### config.mk
export PLATFORM = ihp-sg13g2
export DESIGN_NAME = spi_slave_ctrl
export DESIGN_NICKNAME = d
export VERILOG_FILES = /design/src/rtl/spi_slave_ctrl_pkg.sv /design/src/rtl/spi_sync_edge.sv /design/src/rtl/spi_slave_ctrl.sv
export SDC_FILE = /design/constraint.sdc
export NUM_CORES = 1
export LEC_CHECK = 0
export BUFFER_PORTS_ARGS = -buffer_cell sg13g2_buf_2
export CORE_ASPECT_RATIO = 1.2
export CORE_MARGIN = 22
export CORE_UTILIZATION = 35
export DETAILED_ROUTE_END_ITERATION = 16
export SLEW_MARGIN = 10
export SYNTH_ARGS = -nofsm -noshare
export SYNTH_HDL_FRONTEND = slang
export SYNTH_SLANG_ARGS = --single-unit
### constraint.sdc
create_clock -name clk -period 1.7 [get_ports clk]
set_input_delay 0.17 -clock clk [delete_from_list [all_inputs] [get_ports clk]]
set_output_delay 0.17 -clock clk [all_outputs]
set_load 0.01 [all_outputs]
### src/rtl/spi_slave_ctrl_pkg.sv
// ============================================================================
// spi_slave_ctrl_pkg : FSM encoding and frame-geometry helpers for the SPI slave
// Rev 1.0
// ============================================================================
`default_nettype none

package spi_slave_ctrl_pkg;

   typedef enum logic [0:0] {
      ST_IDLE  = 1'b0,
      ST_SHIFT = 1'b1
   } state_t;

   localparam int FRAME8  = 8;
   localparam int FRAME16 = 16;

   function automatic logic [4:0] frame_len(input logic dff);
      return dff ? 5'(FRAME16) : 5'(FRAME8);
   endfunction

   // Word bit position for the idx-th bit on the wire.
   function automatic logic [3:0] bit_pos(input logic [3:0] idx, input logic lsb, input logic dff);
      if (lsb)
         return idx;
      return (dff ? 4'd15 : 4'd7) - idx;
   endfunction

endpackage

`default_nettype wire

### src/rtl/spi_sync_edge.sv
// ============================================================================
// spi_sync_edge : multi-flop synchronizer with level-change detect on its output
// Rev 1.0
// ============================================================================
`default_nettype none

module spi_sync_edge #(
   parameter int SYNC_STAGES = 2
) (
   input  logic clk,
   input  logic rst_n,
   input  logic i_async,
   input  logic i_reset_val,
   output logic o_sync,
   output logic o_edge
);

   logic [SYNC_STAGES-1:0] r_sync;
   logic                   r_dly;

   always_ff @(posedge clk) begin
      if (!rst_n) begin
         r_sync <= {SYNC_STAGES{i_reset_val}};
         r_dly  <= i_reset_val;
      end else begin
         r_sync <= {r_sync[SYNC_STAGES-2:0], i_async};
         r_dly  <= r_sync[SYNC_STAGES-1];
      end
   end

   assign o_sync = r_sync[SYNC_STAGES-1];
   assign o_edge = o_sync ^ r_dly;

endmodule

`default_nettype wire

### src/rtl/spi_slave_ctrl.sv
// ============================================================================
// spi_slave_ctrl : SPI responder, 8/16-bit frames, all CPOL/CPHA modes, valid/ready TX/RX
// Rev 1.0
// ============================================================================
`default_nettype none

module spi_slave_ctrl
   import spi_slave_ctrl_pkg::*;
#(
   parameter int SYNC_STAGES = 2
) (
   input  logic        clk,
   input  logic        rst_n,
   input  logic        CPOL,
   input  logic        CPHA,
   input  logic        DFF,
   input  logic        LSBFIRST,
   input  logic [15:0] i_TX_Byte,
   input  logic        i_TX_Vaild,
   output logic        o_TX_Ready,
   output logic        o_RX_Vaild,
   output logic [15:0] o_RX_Byte,
   output logic        o_Busy,
   output logic        o_Underrun,
   output logic        o_Frame_Err,
   input  logic        i_SPI_SCK,
   input  logic        i_SPI_CS,
   input  logic        i_SPI_MOSI,
   output logic        o_SPI_MISO,
   output logic        o_SPI_MISO_OE
);

   state_t                 r_state;
   logic                   r_cpol, r_cpha, r_dff, r_lsb;
   logic [15:0]            r_hold, r_tx_sh, r_rx_sh;
   logic [4:0]             r_cnt;
   logic [SYNC_STAGES-1:0] r_mosi_sync;

   logic w_sck_sync, w_sck_edge, w_cs_sync, w_cs_edge;
   logic w_cs_rise, w_cs_fall, w_sck_rise, w_sck_fall;
   logic w_lead, w_trail, w_sample, w_shift, w_last, w_mosi;
   logic w_cfg_lsb, w_cfg_dff, w_first_bit;
   logic [3:0]  w_pos;
   logic [15:0] w_load_word, w_rx_next;

   spi_sync_edge #(.SYNC_STAGES(SYNC_STAGES)) u_sck_sync (
      .clk         (clk),
      .rst_n       (rst_n),
      .i_async     (i_SPI_SCK),
      .i_reset_val (CPOL),
      .o_sync      (w_sck_sync),
      .o_edge      (w_sck_edge)
   );

   spi_sync_edge #(.SYNC_STAGES(SYNC_STAGES)) u_cs_sync (
      .clk         (clk),
      .rst_n       (rst_n),
      .i_async     (i_SPI_CS),
      .i_reset_val (1'b1),
      .o_sync      (w_cs_sync),
      .o_edge      (w_cs_edge)
   );

   always_ff @(posedge clk) begin
      if (!rst_n)
         r_mosi_sync <= '0;
      else
         r_mosi_sync <= {r_mosi_sync[SYNC_STAGES-2:0], i_SPI_MOSI};
   end

   assign w_mosi     = r_mosi_sync[SYNC_STAGES-1];
   assign w_cs_rise  = w_cs_edge & w_cs_sync;
   assign w_cs_fall  = w_cs_edge & ~w_cs_sync;
   assign w_sck_rise = w_sck_edge & w_sck_sync;
   assign w_sck_fall = w_sck_edge & ~w_sck_sync;
   assign w_lead     = r_cpol ? w_sck_fall : w_sck_rise;
   assign w_trail    = r_cpol ? w_sck_rise : w_sck_fall;
   assign w_sample   = r_cpha ? w_trail : w_lead;
   // In mode CPHA=0 a trailing edge with zero bits sampled follows a completed frame: no shift.
   assign w_shift    = r_cpha ? w_lead : (w_trail & (r_cnt != 5'd0));
   assign w_pos      = bit_pos(r_cnt[3:0], r_lsb, r_dff);
   assign w_last     = w_sample && (r_cnt == frame_len(r_dff) - 5'd1);

   // Frame starts from IDLE use the live config pins; back-to-back starts use the latched copy.
   assign w_cfg_lsb   = (r_state == ST_IDLE) ? LSBFIRST : r_lsb;
   assign w_cfg_dff   = (r_state == ST_IDLE) ? DFF : r_dff;
   assign w_load_word = o_TX_Ready ? 16'h0000 : r_hold;
   assign w_first_bit = w_load_word[bit_pos(4'd0, w_cfg_lsb, w_cfg_dff)];

   always_comb begin
      w_rx_next        = r_rx_sh;
      w_rx_next[w_pos] = w_mosi;
   end

   always_ff @(posedge clk) begin
      if (!rst_n) begin
         r_state       <= ST_IDLE;
         r_cpol        <= 1'b0;
         r_cpha        <= 1'b0;
         r_dff         <= 1'b0;
         r_lsb         <= 1'b0;
         r_hold        <= 16'h0000;
         r_tx_sh       <= 16'h0000;
         r_rx_sh       <= 16'h0000;
         r_cnt         <= 5'd0;
         o_TX_Ready    <= 1'b1;
         o_RX_Vaild    <= 1'b0;
         o_RX_Byte     <= 16'h0000;
         o_Busy        <= 1'b0;
         o_Underrun    <= 1'b0;
         o_Frame_Err   <= 1'b0;
         o_SPI_MISO    <= 1'b0;
         o_SPI_MISO_OE <= 1'b0;
      end else begin
         o_RX_Vaild  <= 1'b0;
         o_Underrun  <= 1'b0;
         o_Frame_Err <= 1'b0;

         if (i_TX_Vaild && o_TX_Ready) begin
            r_hold     <= i_TX_Byte;
            o_TX_Ready <= 1'b0;
         end

         case (r_state)
            ST_IDLE: begin
               if (w_cs_fall) begin
                  r_state       <= ST_SHIFT;
                  r_cpol        <= CPOL;
                  r_cpha        <= CPHA;
                  r_dff         <= DFF;
                  r_lsb         <= LSBFIRST;
                  r_cnt         <= 5'd0;
                  r_rx_sh       <= 16'h0000;
                  r_tx_sh       <= w_load_word;
                  o_Underrun    <= o_TX_Ready;
                  o_TX_Ready    <= 1'b1;
                  o_Busy        <= 1'b1;
                  o_SPI_MISO_OE <= 1'b1;
                  o_SPI_MISO    <= CPHA ? 1'b0 : w_first_bit;
               end
            end

            ST_SHIFT: begin
               if (w_last) begin
                  o_RX_Byte  <= w_rx_next;
                  o_RX_Vaild <= 1'b1;
                  r_cnt      <= 5'd0;
                  r_rx_sh    <= 16'h0000;
                  if (w_cs_sync) begin
                     r_state       <= ST_IDLE;
                     o_Busy        <= 1'b0;
                     o_SPI_MISO_OE <= 1'b0;
                     o_SPI_MISO    <= 1'b0;
                  end else begin
                     r_tx_sh    <= w_load_word;
                     o_Underrun <= o_TX_Ready;
                     o_TX_Ready <= 1'b1;
                     if (!r_cpha)
                        o_SPI_MISO <= w_first_bit;
                  end
               end else if (w_cs_rise) begin
                  r_state       <= ST_IDLE;
                  r_cnt         <= 5'd0;
                  o_Frame_Err   <= (r_cnt != 5'd0) | w_sample;
                  o_Busy        <= 1'b0;
                  o_SPI_MISO_OE <= 1'b0;
                  o_SPI_MISO    <= 1'b0;
               end else if (w_sample) begin
                  r_rx_sh <= w_rx_next;
                  r_cnt   <= r_cnt + 5'd1;
               end else if (w_shift) begin
                  o_SPI_MISO <= r_tx_sh[w_pos];
               end
            end

            default: r_state <= ST_IDLE;
         endcase
      end
   end

endmodule

`default_nettype wire
Yosys cells after proc, flatten, opt, wreduce, memory -nomap -nowiden
Cells that the tools add are included.

Output and inout port bits: 23. Bits in registers: 88. Bits in latches: 0. Memories: 0. Bits in writable memories: 0. Logic and storage cells: 133. ROM bits: 0.

Div/mod/pow operators: 0. Eq/ne operators: 12. Multiplexer cells: 68. Multiply operators: 0. $add $sub $neg: 3. Shifts and indexed selects: 0. Bitwise logic cells: 13. $lt $le $gt $ge: 3. Reduce and logical (&&, ||, !) cells: 13.

Operators with widths (count): two-way mux 16 bit (8); one-hot mux 16 bit (2 select lines) (2); two-way mux 1 bit (36); two-way mux 5 bit (5); two-way mux 4 bit (6); bitwise mux 16 bit (1); < comparator 4 x 5 -> 1 bit, second input constant (2); one-hot mux 1 bit (2 select lines) (5); one-hot mux 5 bit (2 select lines) (1); AND reduction 3 bit (3); binary-select mux 1 bit (select 4 bit) (2); inequality test 4 x 1 -> 1 bit, second input constant (2); inequality test 4 x 3 -> 1 bit, second input constant (2); AND reduction 2 bit (4); inequality test 3 x 1 -> 1 bit, second input constant (2); inequality test 3 x 2 -> 1 bit, second input constant (2); adder 5 x 1 -> 5 bit, second input constant (1); AND 1 bit (5); equality test 5 bit (1); inverter 1 bit (5); nonzero test 5 bit (1); subtractor 5 x 1 -> 5 bit, second input constant (1); demux 1 bit (select 4 bit) (1); greater-or-equal comparator 4 x 1 -> 1 bit, second input constant (1); other kinds (9) (13).

Longest topological paths before layout
Gate-level depths: netlist (run 1).

Depth after elaboration: 12. Mapped depth: 10.

Cells and area by module
From an unflattened synthesis (run 1), not the netlist that was laid out.

Cells, all modules: 515. Area total of the unflattened synthesis: 8398.5 um^2.

By module, submodules not included: spi_slave_ctrl (area an instance 7952.2 um^2, cells an instance 499, instances 1, seq. area each 4017.1 um^2); spi_sync_edge (area an instance 223.2 um^2, cells an instance 8, instances 2, seq. area each 147.0 um^2).

Least setup slack after synthesis (run 1)
Ideal clock, no wire load.

Path type: register -> register. From: register r_cpol. To: register r_tx_sh[10]. Cell stages (with the launch flop): 11. Data arrival time: 1.223 ns. Required time: 1.574 ns. Setup slack: 0.351 ns. Clock period less this slack: 1.349 ns. Path buffers: 4. Cells stage by stage: dfrbpq_1 > xnor2_1 > mux2_1 > buf_8 > nand3_1 > buf_4 > a21oi_2 > nand3_1 > buf_4 > buf_8 > o21ai_1.

Longest elaborated chain between the ends: 5.

RTL lines: start: declaration (RTL line spi_slave_ctrl.sv:34) `logic r_cpol, r_cpha, r_dff, r_lsb;`; start signal: assignment (RTL line spi_slave_ctrl.sv:98) `r_cpol <= 1'b0;`; start signal: assignment (RTL line spi_slave_ctrl.sv:128) `r_cpol <= CPOL;`; two-way mux 1 bit, on equally long branches (RTL line spi_slave_ctrl.sv:76, spi_slave_ctrl.sv:77); two-way mux 1 bit * (RTL line spi_slave_ctrl.sv:78) `assign w_sample = r_cpha ? w_trail : w_lead;`; logical AND 1 bit * (RTL line spi_slave_ctrl.sv:82) `assign w_last = w_sample && (r_cnt == frame_len(r_dff) - 5'd1);`; inequality test 2 x 1 -> 1 bit (no line) *; AND reduction 3 bit (no line) *; end signal: assignment (RTL line spi_slave_ctrl.sv:134) `r_tx_sh <= w_load_word;`; end signal: assignment (RTL line spi_slave_ctrl.sv:155) `r_tx_sh <= w_load_word;`; end: declaration (RTL line spi_slave_ctrl.sv:35) `logic [15:0] r_hold, r_tx_sh, r_rx_sh;`.

Every way passes the cells marked *; elsewhere a longest branch is shown, timed or not. A chain may end at the register's enable or synchronous reset.

Final worst setup path (run 1)
From: register r_cnt[0]. To: register o_SPI_MISO.

Longest elaborated chain between the ends: 9.

RTL lines: start: declaration (RTL line spi_slave_ctrl.sv:36) `logic [4:0] r_cnt;`; start signal: assignment (RTL line spi_slave_ctrl.sv:170) `r_cnt <= r_cnt + 5'd1;`; subtractor 4 bit / two-way mux 4 bit (equally long branches) (RTL line spi_slave_ctrl_pkg.sv:25, spi_slave_ctrl_pkg.sv:23); two-way mux 4 bit (RTL line spi_slave_ctrl_pkg.sv:25) `return (dff ? 4'd15 : 4'd7) - idx;`; binary-select mux 1 bit (select 4 bit) (RTL line spi_slave_ctrl.sv:172) `o_SPI_MISO <= r_tx_sh[w_pos];`; two-way mux 1 bit (implied by the code) (RTL line spi_slave_ctrl.sv:172); two-way mux 1 bit (RTL line spi_slave_ctrl.sv:171) `end else if (w_shift) begin`; two-way mux 1 bit (RTL line spi_slave_ctrl.sv:168) `end else if (w_sample) begin`; two-way mux 1 bit (RTL line spi_slave_ctrl.sv:161) `end else if (w_cs_rise) begin`; two-way mux 1 bit (RTL line spi_slave_ctrl.sv:144) `if (w_last) begin`; one-hot mux 1 bit (2 select lines) (RTL line spi_slave_ctrl.sv:124) `case (r_state)`; end signal: assignment (RTL line spi_slave_ctrl.sv:139) `o_SPI_MISO <= CPHA ? 1'b0 : w_first_bit;`; end signal: assignment (RTL line spi_slave_ctrl.sv:159) `o_SPI_MISO <= w_first_bit;`; end signal: assignment (RTL line spi_slave_ctrl.sv:172); end: declaration (RTL line spi_slave_ctrl.sv:29) `output logic o_SPI_MISO,`.

Parallel ways exist; a longest one is shown, timed or not. The select of a mux whose other input is x is not followed.

==> results of run 1 <==
[per-stage QoR]
| stage | std cells | setup WS, ns | area, um^2 | utilization |
|---|---|---|---|---|
| 6_report | 676 | 0.1042 | 10090 | 0.4330 |
| 5_1_grt | 676 | 0.01511 | 10090 | 0.4330 |
| 4_1_cts | 676 | 0.1192 | 10090 | 0.4329 |
| 3_5_place_dp | 651 | 0.1319 | 9299 | 0.3989 |
| 3_3_place_gp | 651 | 0.1637 | 9299 | 0.3989 |
| 2_1_floorplan | 597 | 0.3507 | 8898 | - |
[flip-flops by register name (all words and copies together) (netlist names), 2 cells and up]
name and count:
r_tx_sh 16, u_cs_sync.r_sync 2, u_sck_sync.r_sync 2, r_hold 16
r_cnt 5, r_mosi_sync 2, r_rx_sh 16, o_RX_Byte 16
[repair_timing]
item | 4_1_cts | 5_1_grt
setup endpoints to repair | 0 | 2
hold endpoints to repair | 0 | 0
hold buffers | 0 | 0
gates resized for setup | 0 | 1
[cells in the mapped netlist, drive strengths merged]
cell type	number	area [um^2]
mux2	29	526.2
nand4	3	32.66
xnor2	4	58.06
a21oi	50	459.0
buf	40	368.3
a21o	5	63.50
a221oi	4	58.06
nor2b	16	145.2
o21ai	29	263.1
xor2	2	29.03
nand3	27	244.9
nand3b	1	12.70
nand2b	11	99.79
nand2	76	551.6
nor4	1	10.89
inv	23	125.2
a22oi	26	282.1
and2	16	145.2
nor3	10	97.98
or3	1	12.70
dfrbpq	88	4311
tiehi	1	7.258
and3	3	38.10
nor2	44	323.0
[logic make-up (layout without fill, tap and decap cells)]
group,Yosys count,count (layout)
muxes,29,29
DFF,88,88
AOI/OAI and AO/OA,114,114
buffers and inverters,63,142
other,1,88
xor gates and xnor gates,6,6
and+or+nand+nor,209,209
[worst max-delay path: stages, from the launching register on]
cell	delay, ns
dfrbpq_1	0.25
buf_1	0.17
buf_1	0.19
mux2_1	0.20
a22oi_1	0.10
o21ai_1	0.08
nor3_1	0.12
o21ai_1	0.11
a221oi_1	0.17
nor3_1	0.08
[layout make-up]
| cell class | count | area [um^2] |
|---|---|---|
| fillers | 1417 | 13220 |
| flip-flops and latches | 88 | 4311 |
| multi-input cells | 358 | 3455 |
| repair buffers | 94 | 771.1 |
| clock buffers | 17 | 749.3 |
| tie cells | 88 | 638.7 |
| inverters | 23 | 125.2 |
| clock inverters | 8 | 43.55 |
[final timing paths]
kind,end,slack (ns)
hold reg to reg,r_mosi_sync[1],0.26
setup / recovery,o_SPI_MISO,0.10
setup reg to reg,o_SPI_MISO,0.10
hold / removal,r_mosi_sync[0],0.03
[routing by layer]
| metal | vias to the layer above | track usage |
|---|---|---|
| Metal5 | - | 0 |
| Metal1 | 2041 | - |
| Metal3 | 68 | 0.08133 |
| Metal2 | 1671 | 0.1380 |
| Metal4 | 0 | 0 |
[power by group]
part           internal [mW]  switching [mW]
clock network           1.42           0.657
registers               2.85          0.0214
logic                 0.0832           0.141
==> run_results.csv, run 1 <==
group,metric,value,unit
status,outcome,"finished with violations",
status,violations,"max-fanout violations",
detailed_routing,drt_first_iter_violations,152,
floorplan,core,23310,um^2
clocking,clkTransAtPathRegs,0.03,ns
detailed_routing,dr_total_vias,3780,
timing,hold_viol_final,0,
setup_path,startpoint_type,"register",
detailed_routing,highest-signal-layer,"Metal4",
clocking,clk-insertion-delay-late,0.30,ns
logic_synthesis,postSynthCellCount,510,
clocking,cts_buffers,17,
floorplan,num_rows,44,
floorplan,io_pins,49,
min_path,min_path_cells,2,
finish,layout_common_cells,"dfrbpq_1, tiehi, nand2_1, a21oi_1, buf_2",
logic_synthesis,ys_ff_latch,88,
timing,final.min_clock_period,1.596,ns
detailed_routing,wl_metal3,6356,um
timing,finClkSkew,0.004678,ns
clocking,root_buffer,"buf_8",
setup_path,end_kind,"register",
timing,setup_viol,0,
logic_synthesis,seq_area_frac_synth,0.5216,
floorplan,start_util,0.3546,
logic_synthesis,ys_warn_count,1,
clocking,cts.path.max_buffers,2,
power,powerDensity,512.5,nW/um^2
power,finalPower,5.173,mW
setup_path,crit_fanout,7,
finish,nNetsFinal,696,
floorplan,die_w,184.3,um
detailed_routing,viasPerCell,5.592,
timing,max_clock_freq,626.6,MHz
min_path,hold_class,"in2reg",
floorplan,tap_cells,0,
grt,grt_pass1_wl,24160,um
job,maxCapViolCount,0,
detailed_routing,drc,0,
clocking,cts.sinks,88,
finish,syn_to_final_growth,22.10,%
floorplan,die-height,212.4,um
detailed_routing,drt-wirelength-per-cell,21.91,um
min_path,min_from,"i_SPI_MOSI",
setup_path,r2r-start,"r_cnt[0]",
logic_synthesis,synthXorXnorAreaFrac,0.01054,
place,place.gp.congestion,0.5023,
power,ir_worst_vdd,0.02338,V
logic_synthesis,synthMuxAreaShare,0.06366,
logic_synthesis,synth_cell_types,30,
timing,rsz0062_at_grt,"no",
logic_synthesis,synth_area_per_cell,16.21,um^2
setup_path,cp.required,1.87,ns
detailed_routing,wl,14810,um
clocking,htree_num_levels,4,
clocking,post-cts-setup-buffer-count,0,
place,dp_hpwl,11680,um
finish,final_layout_size_suffix_gt1_frac,0.1021,
detailed_routing,ant_nets,0,
detailed_routing,wl_metal2,8080,um
timing,finalMaxSlewViolations,0,
logic_synthesis,synth_compound_area_frac,0.1362,
logic_synthesis,synth_comb_area_leader,"simple AND/OR/NAND/NOR gates",
timing,relSlewSlack,0.8492,
timing,holdWs,0.02665,ns
detailed_routing,dr.pass1.iters,4,
grt,grt_usage,0.05323,
timing,fin_crit_sh,0.9387,
setup_path,cp-startpoint,"r_cnt[0]",
clocking,cts_tree,"done",
grt,grt_max_degree,17,
timing,setup-tns-final,0,ns
setup_path,crit_arrival,1.76,ns
logic_synthesis,synth_area,8266,um^2
setup_path,worstSetupPathType,"reg2reg",
timing,tightestPinTransition,0.3781,ns
grt,antenna_found_initial,0,
power,power.leakage,875.7,nW
place,io_buffer_count,48,
floorplan,die_area,39130,um^2
timing,drv_fanout,1,
grt,grt-ovfl-total,0,
grt,grt_pass1_vias,3916,
finish,n_antenna_cell,0,
logic_synthesis,synth_simple_gate_area_frac,0.2074,
setup_path,ff2ff_path_depth,9,
detailed_routing,wl_metal4,377,um
Note: power is estimated with default switching activity, not from simulation.
==> run 2, diff against run 1 <==
--- a/config.mk
+++ b/config.mk
@@ -13,4 +13,5 @@
 export SLEW_MARGIN = 10
 export SYNTH_ARGS = -nofsm -noshare
 export SYNTH_HDL_FRONTEND = slang
+export SYNTH_HIERARCHICAL = 1
 export SYNTH_SLANG_ARGS = --single-unit
==> run 2 against run 1 <==
Effect of this change: the flow still finishes with violations (max-fanout violations); flip-flop and latch count unchanged; area after synthesis up 1.6%; first-iteration DRC count rose by 41%; sequential power grew 1%; clock skew increased by 0.0038 ns; critical path type unchanged; largest cell class unchanged; highest routed layer unchanged.
==> run_results.csv, run 2 <==
group,metric,value,unit
clocking,root_buffer,"buf_8",
logic_synthesis,ys_warn_count,5,
finish,ff_latch_area,4311,um^2
timing,finalMaxSlewViolations,0,
clocking,clkTransAtPathRegs,0.03,ns
floorplan,die-height,213.7,um
grt,grt_max_degree,17,
setup_path,startpoint_type,"register",
detailed_routing,drt-wirelength-per-cell,21.57,um
timing,relSlewSlack,0.8874,
setup_path,crit_fanout,6,
grt,grt_pass1_vias,3697,
logic_synthesis,postSynthCellCount,515,
logic_synthesis,yosysMostFrequentCell,"dfrbpq_1",
grt,grt_pass1_wl,23330,um
power,ir_worst_vdd,0.01175,V
detailed_routing,dr.pass1.iters,4,
clocking,cts.sinks,88,
finish,final_common_cell,"tiehi",
timing,hold_viol_final,0,
finish,syn_to_final_growth,22.64,%
logic_synthesis,seq_area_frac_synth,0.5133,
place,io_buffer_count,48,
finish,fillers,1452,
status,outcome,"finished with violations",
min_path,min_path_cells,2,
place,placed_cells,661,
clocking,cts_tree,"done",
logic_synthesis,ys_top_cells_by_area,"dfrbpq_1, mux2_1, nand2_1",
logic_synthesis,synth_area,8399,um^2
logic_synthesis,synth_area_leader_cell,"dfrbpq_1",
timing,tightestPinTransition,0.2824,ns
clocking,cts_hold_buf,0,
logic_synthesis,synth_flop_cell,"dfrbpq_1",
setup_path,cp.required,1.87,ns
floorplan,die_w,185.4,um
min_path,hold_class,"in2reg",
clocking,cts.path.max_buffers,2,
floorplan,core,23470,um^2
finish,final_layout_size_suffix_gt1_frac,0.1118,
detailed_routing,ant_nets,0,
floorplan,start_util,0.3578,
finish,utilization,0.4389,
timing,finClkSkew,0.008465,ns
finish,final_cell_area,10300,um^2
floorplan,tap_cells,0,
logic_synthesis,synth_cell_types,32,
floorplan,num_rows,44,
clocking,htree_num_levels,4,
detailed_routing,drt_first_iter_violations,215,
grt,grt-ovfl-total,0,
finish,multiInputGateArea,3582,um^2
floorplan,io_pins,49,
finish,nNetsFinal,709,
power,powerDensity,525.8,nW/um^2
timing,final.min_clock_period,1.608,ns
detailed_routing,viasPerCell,5.438,
clocking,clk-insertion-delay-late,0.30,ns
finish,n_antenna_cell,0,
timing,drv_fanout,1,
floorplan,die_area,39620,um^2
place,dp_hpwl,11620,um
finish,layout_common_cells,"tiehi, dfrbpq_1, nand2_1, buf_2, buf_1",
logic_synthesis,synth_area_per_cell,16.31,um^2
place,place.gp.congestion,0.4884,
grt,antenna_found_initial,0,
setup_path,crit_arrival,1.78,ns
job,maxCapViolCount,0,
logic_synthesis,ys_ff_latch,88,
setup_path,end_kind,"register",
detailed_routing,drc,0,
place,placed_area,9453,um^2
detailed_routing,dr_total_vias,3747,
grt,grt_usage,0.05226,
timing,max_clock_freq,621.9,MHz
logic_synthesis,yosys.area.top_type_share,0.5133,
detailed_routing,wl,14860,um
status,violations,"max-fanout violations",
clocking,cts_buffers,17,
timing,setup_viol,0,
timing,holdWs,0.02604,ns
finish,instances_no_fill,689,
power,power.leakage,868.0,nW
setup_path,worstSetupPathType,"reg2reg",
logic_synthesis,yosys-top-cells-count,"dfrbpq_1, nand2_1, a21oi_1",
timing,fin_crit_sh,0.9459,
setup_path,ff2ff_path_depth,10,
timing,setup-tns-final,0,ns
[run 2: logic make-up (layout without fill, tap and decap cells)]
kind of cell | after synthesis | after routing | synth area share
flip-flops | 88 | 88 | 0.5133
AND/OR/NAND/NOR | 229 | 229 | 0.2318
multiplexers | 33 | 33 | 0.07129
XOR/XNOR | 9 | 9 | 0.01555
AO/OA/AOI/OAI | 94 | 94 | 0.1069
buffers and inverters | 59 | 145 | 0.05855
other | 3 | 91 | 0.002592
[run 2: stage by stage]
step	worst slack (ns)	power, mW
3_3_place_gp	0.1325	3.336
4_1_cts	0.001294	5.439
6_report	0.09196	5.415
3_5_place_dp	0.02971	3.345
5_1_grt	-0.03001	5.601
2_1_floorplan	0.1952	3.231
[run 2: metal layers]
layer   track usage  wire (um)  vias up
Metal5            0          0        -
Metal4     0.001368        557        0
Metal3      0.07233       5719       87
Metal2       0.1437       8582     1614
Metal1            -          -     2046
[run 2: critical path, cell delays in order, from the launching register on]
cell	delay, ns
dfrbpq_1	0.21
xor2_1	0.22
nor2b_2	0.17
mux2_2	0.16
buf_8	0.09
a21oi_1	0.07
or2_1	0.12
or2_2	0.17
buf_1	0.10
nand2b_1	0.10
a21oi_1	0.07
[run 2: cell type report]
class	count	share of cell area
clock buffer	17	0.07275
timing repair buffer	102	0.08314
multi-input combinational	365	0.3477
inverter	18	0.009512
clock inverter	8	0.004228
tie	91	0.06412
sequential	88	0.4185
[run 2: worst paths after layout]
path / start / endpoint / slack [ns]
min: i_SPI_MOSI / r_mosi_sync[0] / 0.03
max reg2reg: u_sck_sync/r_sync[1] / r_rx_sh[14] / 0.09
max: u_sck_sync/r_sync[1] / r_rx_sh[14] / 0.09
min reg2reg: r_mosi_sync[0] / r_mosi_sync[1] / 0.27
[run 2: what timing repair did]
action	CTS	global route
gates resized for setup	0	8
endpoints found under the hold margin	0	0
setup buffers	0	3
setup endpoints to repair	0	33
[run 2: where the power goes]
| group | internal, mW | switching, mW | total, mW |
|---|---|---|---|
| registers | 2.88 | 0.0314 | 2.91 |
| clock network | 1.42 | 0.649 | 2.07 |
| logic | 0.180 | 0.250 | 0.430 |
==> run 3, diff against run 2 <==
--- a/config.mk
+++ b/config.mk
@@ -6,10 +6,13 @@
 export NUM_CORES = 1
 export LEC_CHECK = 0
 export BUFFER_PORTS_ARGS = -buffer_cell sg13g2_buf_2
+export CELL_PAD_IN_SITES_DETAIL_PLACEMENT = 1
+export CELL_PAD_IN_SITES_GLOBAL_PLACEMENT = 2
 export CORE_ASPECT_RATIO = 1.2
 export CORE_MARGIN = 22
 export CORE_UTILIZATION = 35
 export DETAILED_ROUTE_END_ITERATION = 16
+export PLACE_DENSITY_LB_ADDON = 0.1
 export SLEW_MARGIN = 10
 export SYNTH_ARGS = -nofsm -noshare
 export SYNTH_HDL_FRONTEND = slang
==> run 3 against run 2 <==
Effect of this change: core utilization increased by 0.26 points; the flow still finishes with violations (max-fanout violations); largest power group unchanged; final cell count increased by 1.5%; cell area is 0.60% higher; clock-buffer cell count unchanged; highest routed layer unchanged; register-to-register slack gained 0.06 ns; worst hold slack improved by 0.022 ns; flip-flop and latch count unchanged; sequential power about the same; die area did not move; non-clock buffer count rose by 10; sequential share of layout area is 0.25 points lower; clock skew is 0.00054 ns lower.
==> run_results.csv, run 3 (synthesized netlist as in run 2, its figures left out) <==
group,metric,value,unit
status,outcome,"finished with violations",
status,violations,"max-fanout violations",
detailed_routing,drt_first_iter_violations,122,
timing,tightestPinTransition,0.2454,ns
timing,setup_viol,0,
power,powerDensity,524.3,nW/um^2
finish,final_layout_size_suffix_gt1_frac,0.1116,
timing,fin_crit_sh,0.9103,
setup_path,cp.required,1.87,ns
detailed_routing,ant_nets,0,
setup_path,crit_arrival,1.72,ns
finish,multiInputGateArea,3576,um^2
power,power_frac_seq,0.536,
grt,grt_pass1_wl,26220,um
clocking,htree_num_levels,4,
setup_path,crit_fanout,8,
floorplan,die_area,39620,um^2
setup_path,crit_top_cell,"a21oi_1",
power,p_int,4.477,mW
timing,hold_viol_final,0,
floorplan,io_pins,49,
floorplan,start_util,0.3578,
setup_path,slowest_stage,"dfrbpq_1",
detailed_routing,dr.pass1.iters,4,
grt,grt_max_degree,17,
setup_path,startpoint_type,"register",
floorplan,core,23470,um^2
finish,fillers,1677,
finish,ff_latch_area,4311,um^2
detailed_routing,viasPerCell,5.348,
grt,antenna_found_initial,0,
power,power.leakage,803.5,nW
finish,nNetsFinal,719,
power,p_sw,954.4,uW
detailed_routing,drt-wirelength-per-cell,23.70,um
floorplan,num_rows,44,
floorplan,tap_cells,0,
detailed_routing,drc,0,
power,ir_worst_vdd,0.005331,V
detailed_routing,wl,16560,um
power,finalPower,5.433,mW
clocking,cts.sinks,88,
place,io_buffer_count,48,
setup_path,worstSetupPathType,"reg2reg",
finish,utilization,0.4415,
clocking,root_buffer,"buf_8",
place,dp_hpwl,13230,um
floorplan,die-height,213.7,um
clocking,clk-insertion-delay-late,0.30,ns
clocking,cts_tree,"done",
setup_path,cpPeakStageDelay,0.21,ns
detailed_routing,dr_total_vias,3738,
timing,finalMaxSlewViolations,0,
finish,final_common_cell,"tiehi",
setup_path,end_kind,"register",
timing,finClkSkew,0.007928,ns
min_path,hold_class,"in2reg",
power,p_comb_frac,0.080,
clocking,cts_buffers,17,
timing,drv_fanout,1,
finish,syn_to_final_growth,23.37,%
power,switching_share,0.1757,
clocking,clkTransAtPathRegs,0.03,ns
grt,grt_pass1_vias,4040,
timing,max_clock_freq,646.2,MHz
timing,holdWs,0.04836,ns
timing,final.min_clock_period,1.547,ns
clocking,cts.path.max_buffers,2,
place,place.gp.congestion,0.4993,
floorplan,die_w,185.4,um
setup_path,critPathBufInv,1,
finish,n_antenna_cell,0,
setup_path,timing.critical_path.cells,"xor2_1 -> nor2b_1 -> mux2_1 -> a21oi_1 -> or2_1 -> or2_2 -> buf_2 -> nand2b_1 -> a21oi_1",
job,maxCapViolCount,0,
timing,relSlewSlack,0.9021,
grt,grt-ovfl-total,0,
power,pwr-share-clk,0.384,
finish,layout_common_cells,"tiehi, dfrbpq_1, nand2_1, buf_2, buf_1",
setup_path,crit_family,"simple AND/OR/NAND/NOR gates",
grt,grt_usage,0.05873,
## run 3: cell types whose count changed in the layout (fill, tap and decap cells not counted), sizes merged
cell	previous run	this run
dlygate4sd3	0	1
buf	119	128
## run 3: path summary, 6_finish.rpt
check | from | end | slack, ns | cells past startpoint
worst max-delay path | u_sck_sync/r_sync[1] | r_rx_sh[2] | 0.15 | 9
worst min register to register | r_mosi_sync[0] | r_mosi_sync[1] | 0.27 | 1
worst max register to register | u_sck_sync/r_sync[1] | r_rx_sh[2] | 0.15 | 9
worst min-delay path | i_TX_Byte[0] | r_hold[0] | 0.05 | 3
## run 3: through the flow
step | cell area, um^2 | TNS [ns] | cells | setup WS, ns
2_1_floorplan | 9038 | 0 | 603 | 0.1952
3_3_place_gp | 9517 | 0 | 669 | 0.1219
5_1_grt | 10360 | -0.001747 | 699 | -0.001747
6_report | 10360 | 0 | 699 | 0.1526
3_5_place_dp | 9517 | 0 | 669 | 0.04379
4_1_cts | 10310 | 0 | 694 | 0.03392
## run 3: cell type report
type                       count  area share
clock buffer                  17     0.07232
clock inverter                 8    0.004202
timing repair buffer         112     0.08913
sequential                    88      0.4160
tie                           91     0.06374
inverter                      18    0.009455
multi-input combinational    365      0.3451
## run 3: worst min-delay path, cell delays in order
cell     delay [ns]
buf_2          0.06
nand3_1        0.03
a21oi_1        0.05
## run 3: power groups by stage
stage / Sequential, mW / Clock (mW) / Combinational, mW
finish: 2.91 / 2.09 / 0.433
detailed placement: 2.94 / 0 / 0.427
global route: 2.92 / 2.22 / 0.487
CTS: 2.91 / 2.15 / 0.428
floorplan: 2.93 / 0 / 0.305
global placement: 2.94 / 0 / 0.419
## run 3: what timing repair did
item / 4_1_cts / 5_1_grt
setup endpoints to repair: 0 / 38
setup buffers: 0 / 4
endpoints found under the hold margin: 0 / 1
hold buffers: 0 / 1
gates resized for setup: 0 / 4
## run 3: routing by layer
metal   share of wire  wire length, um  GRT usage
Metal2           0.58             9625     0.1543
Metal5              0                0          0
Metal4         0.0018               30          0
Metal3           0.42             6906    0.08806
